`src/rtl/bcd_updown_counter.sv`:
```
// bcd_updown_counter: multi-digit BCD up/down counter with load, cascade tc and wrap/saturate terminal behaviour
module bcd_updown_counter #(
  parameter int DIGITS = 2,
  parameter bit WRAP   = 1'b1
) (
  input  logic                  clk,
  input  logic                  rst,
  input  logic                  en,
  input  logic                  up,
  input  logic                  load,
  input  logic [4*DIGITS-1:0]   load_val,
  output logic [4*DIGITS-1:0]   cnt,
  output logic                  tc,
  output logic                  wrapped
);
  logic [4*DIGITS-1:0] cnt_q, cnt_d, step, clamp;
  logic [DIGITS:0] chain;
  logic wrapped_q, wrapped_d;
  assign chain[0] = 1'b1;
  for (genvar d = 0; d < DIGITS; d++) begin : g_dig
    logic [3:0] n, l;
    assign n = cnt_q[4*d +: 4];
    assign l = load_val[4*d +: 4];
    assign chain[d+1] = chain[d] & (up ? n == 4'd9 : n == 4'd0);
    assign step[4*d +: 4] = !chain[d] ? n : up ? (n == 4'd9 ? 4'd0 : n + 4'd1) : (n == 4'd0 ? 4'd9 : n - 4'd1);
    assign clamp[4*d +: 4] = l > 4'd9 ? 4'd9 : l;
  end
  // chain[DIGITS] marks the terminal value for the current direction
  always_comb begin
    cnt_d = load ? clamp : (en && (WRAP || !chain[DIGITS])) ? step : cnt_q;
    wrapped_d = !load && en && chain[DIGITS] && WRAP;
  end
  always_ff @(posedge clk) begin
    if (rst) begin
      cnt_q <= '0;
      wrapped_q <= 1'b0;
    end else begin
      cnt_q <= cnt_d;
      wrapped_q <= wrapped_d;
    end
  end
  assign cnt = cnt_q;
  assign wrapped = wrapped_q;
  assign tc = en & chain[DIGITS];
endmodule

```
`config.mk`:
```
export PLATFORM = ihp-sg13g2
export DESIGN_NAME = bcd_updown_counter
export DESIGN_NICKNAME = d
export VERILOG_FILES = /design/src/rtl/bcd_updown_counter.sv
export SDC_FILE = /design/constraint.sdc
export NUM_CORES = 1
export LEC_CHECK = 0
export BUFFER_PORTS_ARGS = -buffer_cell sg13g2_buf_2
export CAP_MARGIN = 10
export CORE_AREA = 22 22 85 88
export DETAILED_ROUTE_END_ITERATION = 7
export DIE_AREA = 0 0 107 110
export MAX_ROUTING_LAYER = Metal4
export SETUP_SLACK_MARGIN = 0.2
export SYNTH_ARGS = -nofsm -noshare
export SYNTH_HDL_FRONTEND = slang
export SYNTH_SLANG_ARGS = --single-unit
```
`constraint.sdc`:
```
create_clock -name clk -period 1.05 [get_ports clk]
set_input_delay 0.105 -clock clk [delete_from_list [all_inputs] [get_ports clk]]
set_output_delay 0.105 -clock clk [all_outputs]
set_load 0.05 [all_outputs]
```
==> results.yml, run 1 <==
pwr:
  clockPowerShare_pct: 15.4
  leakage_nw: 140
  swShare_pct: 28.4
  powerDensity_nw_per_um2: 481
  p_int_uw: 673
  seqPwrFrac_pct: 54.4
  peakVddDrop_mv: 2.51
  comb_power_share_pct: 30.2
  switchingPower_uw: 267
sta:
  fin_crit_ns: 1.02
  setup_viol: 0
  drv_slew: 0
  fmax_ghz: 0.979
  timing.final.hold_violations: 0
  worst_slew_pin_slew_ns: 0.165
  rsz0062_at_grt: "yes"
  max-slew-margin-rel_pct: 93.4
  tns_ns: 0
  finClkSkew_ns: 0.00474
  drv_fanout: 0
  post-route-period-util_pct: 97.2
final_layout:
  syn_to_final_growth_pct: 38.2
  multiInputGateArea_sq_um: 873
  fin_nets: 175
  seq_area_sq_um: 455
  drive_gt1_share_pct: 34.8
  fill_cells: 249
  stdcell_area_sq_um: 1960
  diodes: 0
critical_path:
  critPathLaunchType: "register"
  path_class: "reg2out"
  cp-end-kind: "output pin"
  cp-startpoint: "cnt[0]"
  worstPathArrival_ns: 0.92
  critPathRequiredTime_ns: 0.94
  path_max_fanout: 4
  timing.rr.start: "cnt[0]"
global_routing:
  grtUsageTotal_pct: 5.97
  grt_max_degree: 9
  antenna_found_initial: 0
  grt_overflow: 0
  grt_pass1_wl_mm: 5.49
  grt_pass1_vias: 918
floorplanning:
  core_sq_um: 4040
  ios: 23
  initial_core_util_pct: 35.0
  die_h_microns: 110
  die_x_microns: 107
  fp.dieArea_sq_um: 11800
  taps: 0
  rows: 17
route:
  dr.pass1.iters: 4
  drc: 0
  ant_nets: 0
  vias: 952
  detail_route.wl_per_cell_microns: 22.1
  viasPerCell: 5.91
  drt-total-wl_mm: 3.57
  drtIter0Drc: 68
yosys:
  synthFlopType: "dfrbpq_1"
  yosys_warnings: 1
  ys_types: 29
  syn_area_sq_um: 1420
  ys_ff_latch: 9
  synth_commonest_cells: "11 x o21ai_1, 9 x a21oi_1, 9 x dfrbpq_1"
  yosysTopAreaCell: "dfrbpq_1"
  synth-seq-area-share_pct: 31.2
  syn_inst: 105
  yosys-top-cells-area: "dfrbpq_1 31%, a221oi_1 7.2%, o21ai_1 7.1%"
  synth.most_common_cell: "o21ai_1"
  synth_top_area_share_pct: 31.2
  avgSynthCellArea_sq_um: 13.5
clock_tree:
  h-tree-depth: 1
  clk_pin_slew_ns: 0.06
  cts_tree: "built"
  cts_buffers: 3
  cts_buffer_depth: 2
  clock_latency_ns: 0.16
  clock_sinks: 9
  cts-root-buf: "buf_2"
placed_design:
  dpl.hpwl_mm: 2.61
  portBuffers: 22
  placed_area_sq_um: 1670
  gp_congestion: 0.648
hold_path:
  hold_start: "rst"
  hp-class: "in2reg"
run:
  maxCapViolations: 0
status:
  status: "complete, no violations"
## stage by stage
step                      setup WS [ns]  total power, mW  util (%)  hold slack [ns]  cells
after detailed placement         0.0747            0.750      41.4            0.278    139
after global placement            0.123            0.745      41.4            0.272    139
after CTS                        0.0678            0.923      46.0           0.0901    155
after floorplan                  0.0108            0.690         -            0.213    113
after global routing            0.00809            0.979      48.4            0.102    161
final                            0.0290            0.941      48.4            0.102    161
## path summary, 6_finish.rpt
kind	end	slack (ns)	depth (start not counted)
worst min-delay path	cnt[4]	0.10	2
worst min register to register	cnt[5]	0.45	3
worst max-delay path	tc	0.03	5
worst max register to register	cnt[2]	0.07	6
## placed cells by master, fill, tap and decap left out, drive strengths merged
cell type	netlist	routed
a21o	1	1
a21oi	10	10
a221oi	7	7
a22oi	1	1
and2	4	4
buf	7	54
dfrbpq	9	9
inv	6	7
nand2	8	8
nand2b	5	5
nand3	5	5
nand3b	2	2
nand4	2	2
nor2	10	10
nor2b	1	1
nor3	6	6
nor4	4	4
o21ai	11	11
or2	1	1
tiehi	1	9
xnor2	3	3
xor2	1	1
## kinds of logic after synthesis
logic type             synth area share, %
flip-flops                            31.2
other                                0.513
AND/OR/NAND/NOR                       31.2
AO/OA/AOI/OAI                         22.7
buffers and inverters                 10.4
XOR/XNOR                              4.10
## per-layer routing
layer | wire length [microns] | up-vias | track usage [%] | part of all wire [%]
Metal1 | - | 486 | - | -
Metal2 | 1870 | 427 | 11.4 | 52
Metal3 | 1520 | 39 | 6.27 | 43
Metal4 | 178 | 0 | 0.123 | 5.0
Metal5 | 0 | - | - | 0
## critical path, stage by stage, from the launching register on
cell and delay (ns):
dfrbpq_2 0.22, and2_2 0.12, a21oi_2 0.07, nor3_2 0.12, and2_2 0.14, buf_8 0.09
## power groups by stage
| stage | registers [mW] | logic (mW) | clock network (mW) |
|---|---|---|---|
| 6_report | 0.512 | 0.284 | 0.145 |
| 2_1_floorplan | 0.557 | 0.133 | 0 |
| 4_1_cts | 0.513 | 0.257 | 0.153 |
| 3_3_place_gp | 0.528 | 0.217 | 0 |
| 3_5_place_dp | 0.529 | 0.221 | 0 |
| 5_1_grt | 0.512 | 0.306 | 0.161 |
## layout make-up
cell class                      instances  area share [%]
Clock buffer                            3            1.39
Timing Repair Buffer                   51            25.4
Sequential cell                         9            23.3
Clock inverter                          1           0.278
Multi-Input combinational cell         82            44.6
Inverter                                6            1.67
Tie cell                                9            3.34
## sequential cells by signal (all words and copies together), names as in the netlist
signal   cells
wrapped      1
cnt          8
## what timing repair did
action / CTS / global route
setup buffers: 12 / 6
resized for setup: 8 / 11
pin swaps: 5 / 5
hold buffers: 0 / 0
setup endpoints to repair: 9 / 12
(Power assumes the default switching activity.)
==> inputs of run 2 (changes only) <==
--- a/config.mk
+++ b/config.mk
@@ -7,10 +7,14 @@
 export LEC_CHECK = 0
 export BUFFER_PORTS_ARGS = -buffer_cell sg13g2_buf_2
 export CAP_MARGIN = 10
+export CELL_PAD_IN_SITES_DETAIL_PLACEMENT = 1
+export CELL_PAD_IN_SITES_GLOBAL_PLACEMENT = 1
 export CORE_AREA = 22 22 85 88
 export DETAILED_ROUTE_END_ITERATION = 7
 export DIE_AREA = 0 0 107 110
+export GPL_ROUTABILITY_DRIVEN = 1
 export MAX_ROUTING_LAYER = Metal4
+export PLACE_DENSITY_LB_ADDON = 0.1
 export SETUP_SLACK_MARGIN = 0.2
 export SYNTH_ARGS = -nofsm -noshare
 export SYNTH_HDL_FRONTEND = slang
==> run 2 against run 1 <==
  * Hold slack gained 0.015 ns
  * Register-to-register slack lost 0.02 ns
  * Clock power is essentially flat
  * Combinational power shrank 6%
  * Non-clock buffer count shrank 6
  * Setup slack gained 0.023 ns
  * Clock skew is essentially flat
  * Sequential power is essentially flat
  * Global-route usage grew 0.50 points
  * Sequential share of layout area grew 1.2 points
  * Critical path depth grew 1
  * Maximum frequency grew 2.3%
==> results.yml, run 2 (same netlist as run 1, synthesis figures left out) <==
clock_tree:
  clock_latency_ns: 0.16
  cts_buffers: 3
  cts_buffer_depth: 2
  cts-root-buf: "buf_2"
  h-tree-depth: 1
  clk_pin_slew_ns: 0.06
  cts_tree: "built"
  clock_sinks: 9
  cts_hold_buffers: 0
critical_path:
  critPathRequiredTime_ns: 1.09
  cp-end-kind: "register"
  max_stage_delay_ns: 0.22
  critPathLaunchType: "register"
  path_max_fanout: 4
  worst-path-buf-inv: 1
  path_delay_family: "simple AND/OR/NAND/NOR gates"
  path_cells: "and2_2 -> buf_2 -> nand3_1 -> nor2b_1 -> a221oi_1 -> nor4_2"
  slowest_stage: "dfrbpq_2"
  path_class: "reg2reg"
  worstPathArrival_ns: 1.04
run:
  maxCapViolations: 0
floorplanning:
  die_h_microns: 110
  initial_core_util_pct: 35.0
  ios: 23
  fp.dieArea_sq_um: 11800
  taps: 0
  rows: 17
  die_x_microns: 107
  core_sq_um: 4040
global_routing:
  grt_pass1_vias: 910
  grt_pass1_wl_mm: 5.90
  grtUsageTotal_pct: 6.47
  antenna_found_initial: 0
  grt_overflow: 0
  grt_max_degree: 9
final_layout:
  drive_gt1_share_pct: 33.5
  diodes: 0
  layout_commonest_cell: "buf_2"
  largest_reg_flops: 8
  syn_to_final_growth_pct: 31.4
  fin_nets: 169
  layout_common_cells: "29 x buf_2, 15 x buf_1, 11 x o21ai_1, 9 x a21oi_1, 9 x tiehi"
sta:
  rsz0062_at_grt: "yes"
  timing.final.hold_violations: 0
  fin_ws_ns: 0.0524
  drv_slew: 0
  worst_slew_pin_slew_ns: 0.178
  post-route-period-util_pct: 95.0
  fin_crit_ns: 0.998
  fmax_ghz: 1.00
  finClkSkew_ns: 0.00446
  setup_viol: 0
  drv_fanout: 0
  tns_ns: 0
  max-slew-margin-rel_pct: 92.9
  whs_ns: 0.117
route:
  top_layer: "Metal4"
  ant_nets: 0
  detail_route.wl_per_cell_microns: 24.6
  viasPerCell: 5.77
  drt-total-wl_mm: 3.82
  dr.pass1.iters: 4
  vias: 895
  wl_metal4_microns: 94
  drt-metal2-wl_mm: 2.38
  wl_metal3_mm: 1.35
  drtIter0Drc: 53
  drc: 0
pwr:
  powerDensity_nw_per_um2: 495
  leakage_nw: 128
  peakVddDrop_mv: 5.76
  finalPower_uw: 921
hold_path:
  hp-class: "in2reg"
status:
  status: "complete, no violations"
placed_design:
  gp_congestion: 0.611
  preCtsSetupSlack_ns: 0.0460
  dpl.hpwl_mm: 3.00
  portBuffers: 22
-- run 2: worst paths after layout --
check	from	endpoint	slack [ns]	cells past startpoint
max reg2reg	cnt[0]	cnt[2]	0.05	6
max	cnt[0]	cnt[2]	0.05	6
min	rst	cnt[4]	0.12	2
min reg2reg	cnt[7]	cnt[7]	0.47	2
-- run 2: metal layers --
| layer | track usage [%] | vias to the layer above |
|---|---|---|
| Metal4 | 0.123 | 0 |
| Metal3 | 5.38 | 15 |
| Metal1 | - | 473 |
| Metal5 | - | - |
| Metal2 | 14.2 | 407 |
-- run 2: layout make-up --
type                       count  area, sq um
inverter                       6         32.7
timing repair buffer          45          421
clock buffer                   3         27.2
multi-input combinational     82          853
fill                         318         2180
tie                            9         65.3
sequential                     9          455
clock inverter                 1         5.44
-- run 2: worst reg2reg max path: cells and delay by family, from the launching register on --
kind                   cells  stage delay [ns]
AND/OR/NAND/NOR            4             0.40
flip-flops                 1             0.22
AO/OA/AOI/OAI              1             0.17
buffers and inverters      1             0.10
-- run 2: repair_timing --
action,CTS,global route
gates resized for setup,9,9
setup buffers,6,3
pin swaps,3,2
endpoints found under the hold margin,0,0
setup endpoints to repair,9,12
-- run 2: per-stage QoR --
| stage | instances | utilization [%] | cell area, sq um |
|---|---|---|---|
| final | 155 | 46.0 | 1860 |
| after global routing | 155 | 46.0 | 1860 |
| after CTS | 152 | 44.6 | 1800 |
| after detailed placement | 142 | 41.5 | 1680 |
| after global placement | 142 | 41.5 | 1680 |
| after floorplan | 113 | - | 1490 |
-- run 2: report_power, final --
group	total, mW	switching (mW)	internal (mW)
combinational	0.267	0.161	0.105
sequential	0.511	0.0166	0.495
clock	0.143	0.0830	0.0599
total	0.921	0.261	0.660
==> inputs of run 3 (changes only) <==
--- a/config.mk
+++ b/config.mk
@@ -5,6 +5,7 @@
 export SDC_FILE = /design/constraint.sdc
 export NUM_CORES = 1
 export LEC_CHECK = 0
+export ABC_AREA = 1
 export BUFFER_PORTS_ARGS = -buffer_cell sg13g2_buf_2
 export CAP_MARGIN = 10
 export CELL_PAD_IN_SITES_DETAIL_PLACEMENT = 1
==> run 3 against run 2 <==
  * The run now ends with negative setup slack unresolved
  * First-iteration DRC count down 21%
  * Die area unchanged
  * Area after synthesis down 2.7%
==> results.yml, run 3 <==
final_layout:
  largest_reg_flops: 8
  diodes: 0
  layout_common_cells: "27 x buf_2, 22 x buf_1, 16 x nand2_1, 14 x inv_1, 14 x a21oi_1"
  layout_commonest_cell: "buf_2"
  fin_nets: 201
  drive_gt1_share_pct: 36.9
  syn_to_final_growth_pct: 58.5
  fill_cells: 318
  final_cells: 187
clock_tree:
  cts_hold_buffers: 0
  clock_latency_ns: 0.17
  h-tree-depth: 1
  clock_sinks: 9
  clk_pin_slew_ns: 0.07
  cts-root-buf: "buf_2"
  cts_tree: "built"
  cts_buffer_depth: 2
  cts_buffers: 3
yosys:
  synth-seq-area-share_pct: 32.0
  avgSynthCellArea_sq_um: 11.2
  ys_ff_latch: 9
  yosysTopAreaCell: "dfrbpq_1"
  yosys_warnings: 1
  ys_types: 20
  yosys-top-cells-area: "dfrbpq_1 32%, nand2_1 12%, a21oi_1 9.9%"
  synthFlopType: "dfrbpq_1"
  synth_commonest_cells: "22 x nand2_1, 17 x inv_1, 17 x nor2_1"
  syn_inst: 123
  synth_top_area_share_pct: 32.0
  synth.most_common_cell: "nand2_1"
  syn_area_sq_um: 1380
route:
  drtIter0Drc: 42
  detail_route.wl_per_cell_microns: 21.8
  drc: 0
  dr.pass1.iters: 4
  vias: 972
  drt-total-wl_mm: 4.08
  viasPerCell: 5.20
  ant_nets: 0
placed_design:
  gp_congestion: 0.639
  dpl.hpwl_mm: 2.87
  portBuffers: 22
  dp_cells: 159
critical_path:
  path_class: "reg2reg"
  path_cells: "nor2_2 -> nand2_2 -> nor2b_2 -> nor2b_2 -> buf_2 -> o21ai_1 -> nand2_1 -> a21oi_2 -> nor2_1"
  max_stage_delay_ns: 0.21
  path_max_fanout: 4
  critPathLaunchType: "register"
  critPathRequiredTime_ns: 1.11
  cp_common_cell: "nor2b_2"
  cp-end-kind: "register"
  slowest_stage: "dfrbpq_2"
  worstPathArrival_ns: 1.14
sta:
  rsz0062_at_grt: "yes"
  max-slew-margin-rel_pct: 88.2
  fin_ws_ns: -0.0313
  post-route-period-util_pct: 103
  setup_viol: 2
  drv_slew: 0
  tns_ns: -0.0574
  drv_fanout: 0
  fmax_ghz: 0.925
  finClkSkew_ns: 0.00387
  fin_crit_ns: 1.08
  worst_slew_pin_slew_ns: 0.295
  timing.final.hold_violations: 0
pwr:
  peakVddDrop_mv: 6.29
  seqPwrFrac_pct: 48.8
  swShare_pct: 29.9
  clockPowerShare_pct: 14.2
  comb_power_share_pct: 37.0
  finalPower_mw: 1.06
  powerDensity_nw_per_um2: 484
  switchingPower_uw: 315
  leakage_nw: 108
  p_int_uw: 741
floorplanning:
  rows: 17
  ios: 23
  taps: 0
  core_sq_um: 4040
  die_h_microns: 110
  fp.dieArea_sq_um: 11800
  initial_core_util_pct: 34.1
  die_x_microns: 107
global_routing:
  grt_overflow: 0
  grt_max_degree: 9
  antenna_found_initial: 0
  grt_pass1_wl_mm: 6.26
  grt_pass1_vias: 1008
  grtUsageTotal_pct: 6.72
run:
  maxCapViolations: 0
status:
  status: "complete, but fails checks"
  failed_checks: "negative setup slack"
hold_path:
  hp-class: "in2reg"
-- run 3: power by group through the flow --
stage | combinational (mW) | sequential (mW) | clock [mW]
after floorplan | 0.128 | 0.568 | 0
after global placement | 0.252 | 0.529 | 0
after detailed placement | 0.254 | 0.530 | 0
after CTS | 0.361 | 0.515 | 0.151
after global routing | 0.422 | 0.518 | 0.162
final | 0.391 | 0.516 | 0.150
-- run 3: area by class of cell --
class | instances | area [sq um] | area share [%]
multi-input combinational | 94 | 893 | 40.9
timing repair buffer | 53 | 630 | 28.8
sequential | 9 | 455 | 20.9
inverter | 18 | 107 | 4.90
tie | 9 | 65.3 | 2.99
clock buffer | 3 | 27.2 | 1.25
clock inverter | 1 | 5.44 | 0.249
-- run 3: repair_timing --
item,CTS,global route
endpoints found under the setup margin,9,11
resized for setup,29,11
cloned,0,0
setup buffers,22,2
pin swaps,8,7
-- run 3: logic make-up after synthesis --
| family | count (synthesis) | synth area share (%) |
|---|---|---|
| flops | 9 | 32.0 |
| buf+inv | 19 | 7.77 |
| simple gates | 65 | 38.9 |
| other cells | 1 | 0.527 |
| xor+xnor | 2 | 2.11 |
| compound gates | 27 | 18.7 |
-- run 3: layer usage --
metal   share of wire, %  wire [microns]  vias up  track usage, %
Metal1                 -               -      523               -
Metal2                57            2310      437            12.5
Metal3                42            1720       12            7.45
Metal4               1.3              55        0               0
Metal5                 0               0        -               -
-- run 3: through the flow --
stage | setup WS (ns) | hold slack (ns) | utilization, % | area [sq um]
4_1_cts | -0.0232 | 0.119 | 52.2 | 2110
3_3_place_gp | 0.0586 | 0.302 | 42.0 | 1700
2_1_floorplan | 0.0594 | 0.158 | - | 1460
6_report | -0.0313 | 0.117 | 54.0 | 2180
3_5_place_dp | 0.0401 | 0.300 | 42.0 | 1700
5_1_grt | -0.100 | 0.126 | 54.0 | 2180
-- run 3: path summary, 6_finish.rpt --
| check | from | to | slack [ns] | cells past startpoint |
|---|---|---|---|---|
| worst max-delay path | cnt[1] | cnt[5] | -0.03 | 9 |
| worst min-delay path | rst | cnt[3] | 0.12 | 2 |
| worst min register to register | cnt[7] | cnt[7] | 0.42 | 3 |
| worst max register to register | cnt[1] | cnt[5] | -0.03 | 9 |
-- run 3: worst max-delay path: cells and delay by family (launching register included) --
kind | cells | cell delay [ns]
DFF | 1 | 0.21
AOI/OAI and AO/OA | 2 | 0.26
and+or+nand+nor | 6 | 0.40
buffers and inverters | 1 | 0.10
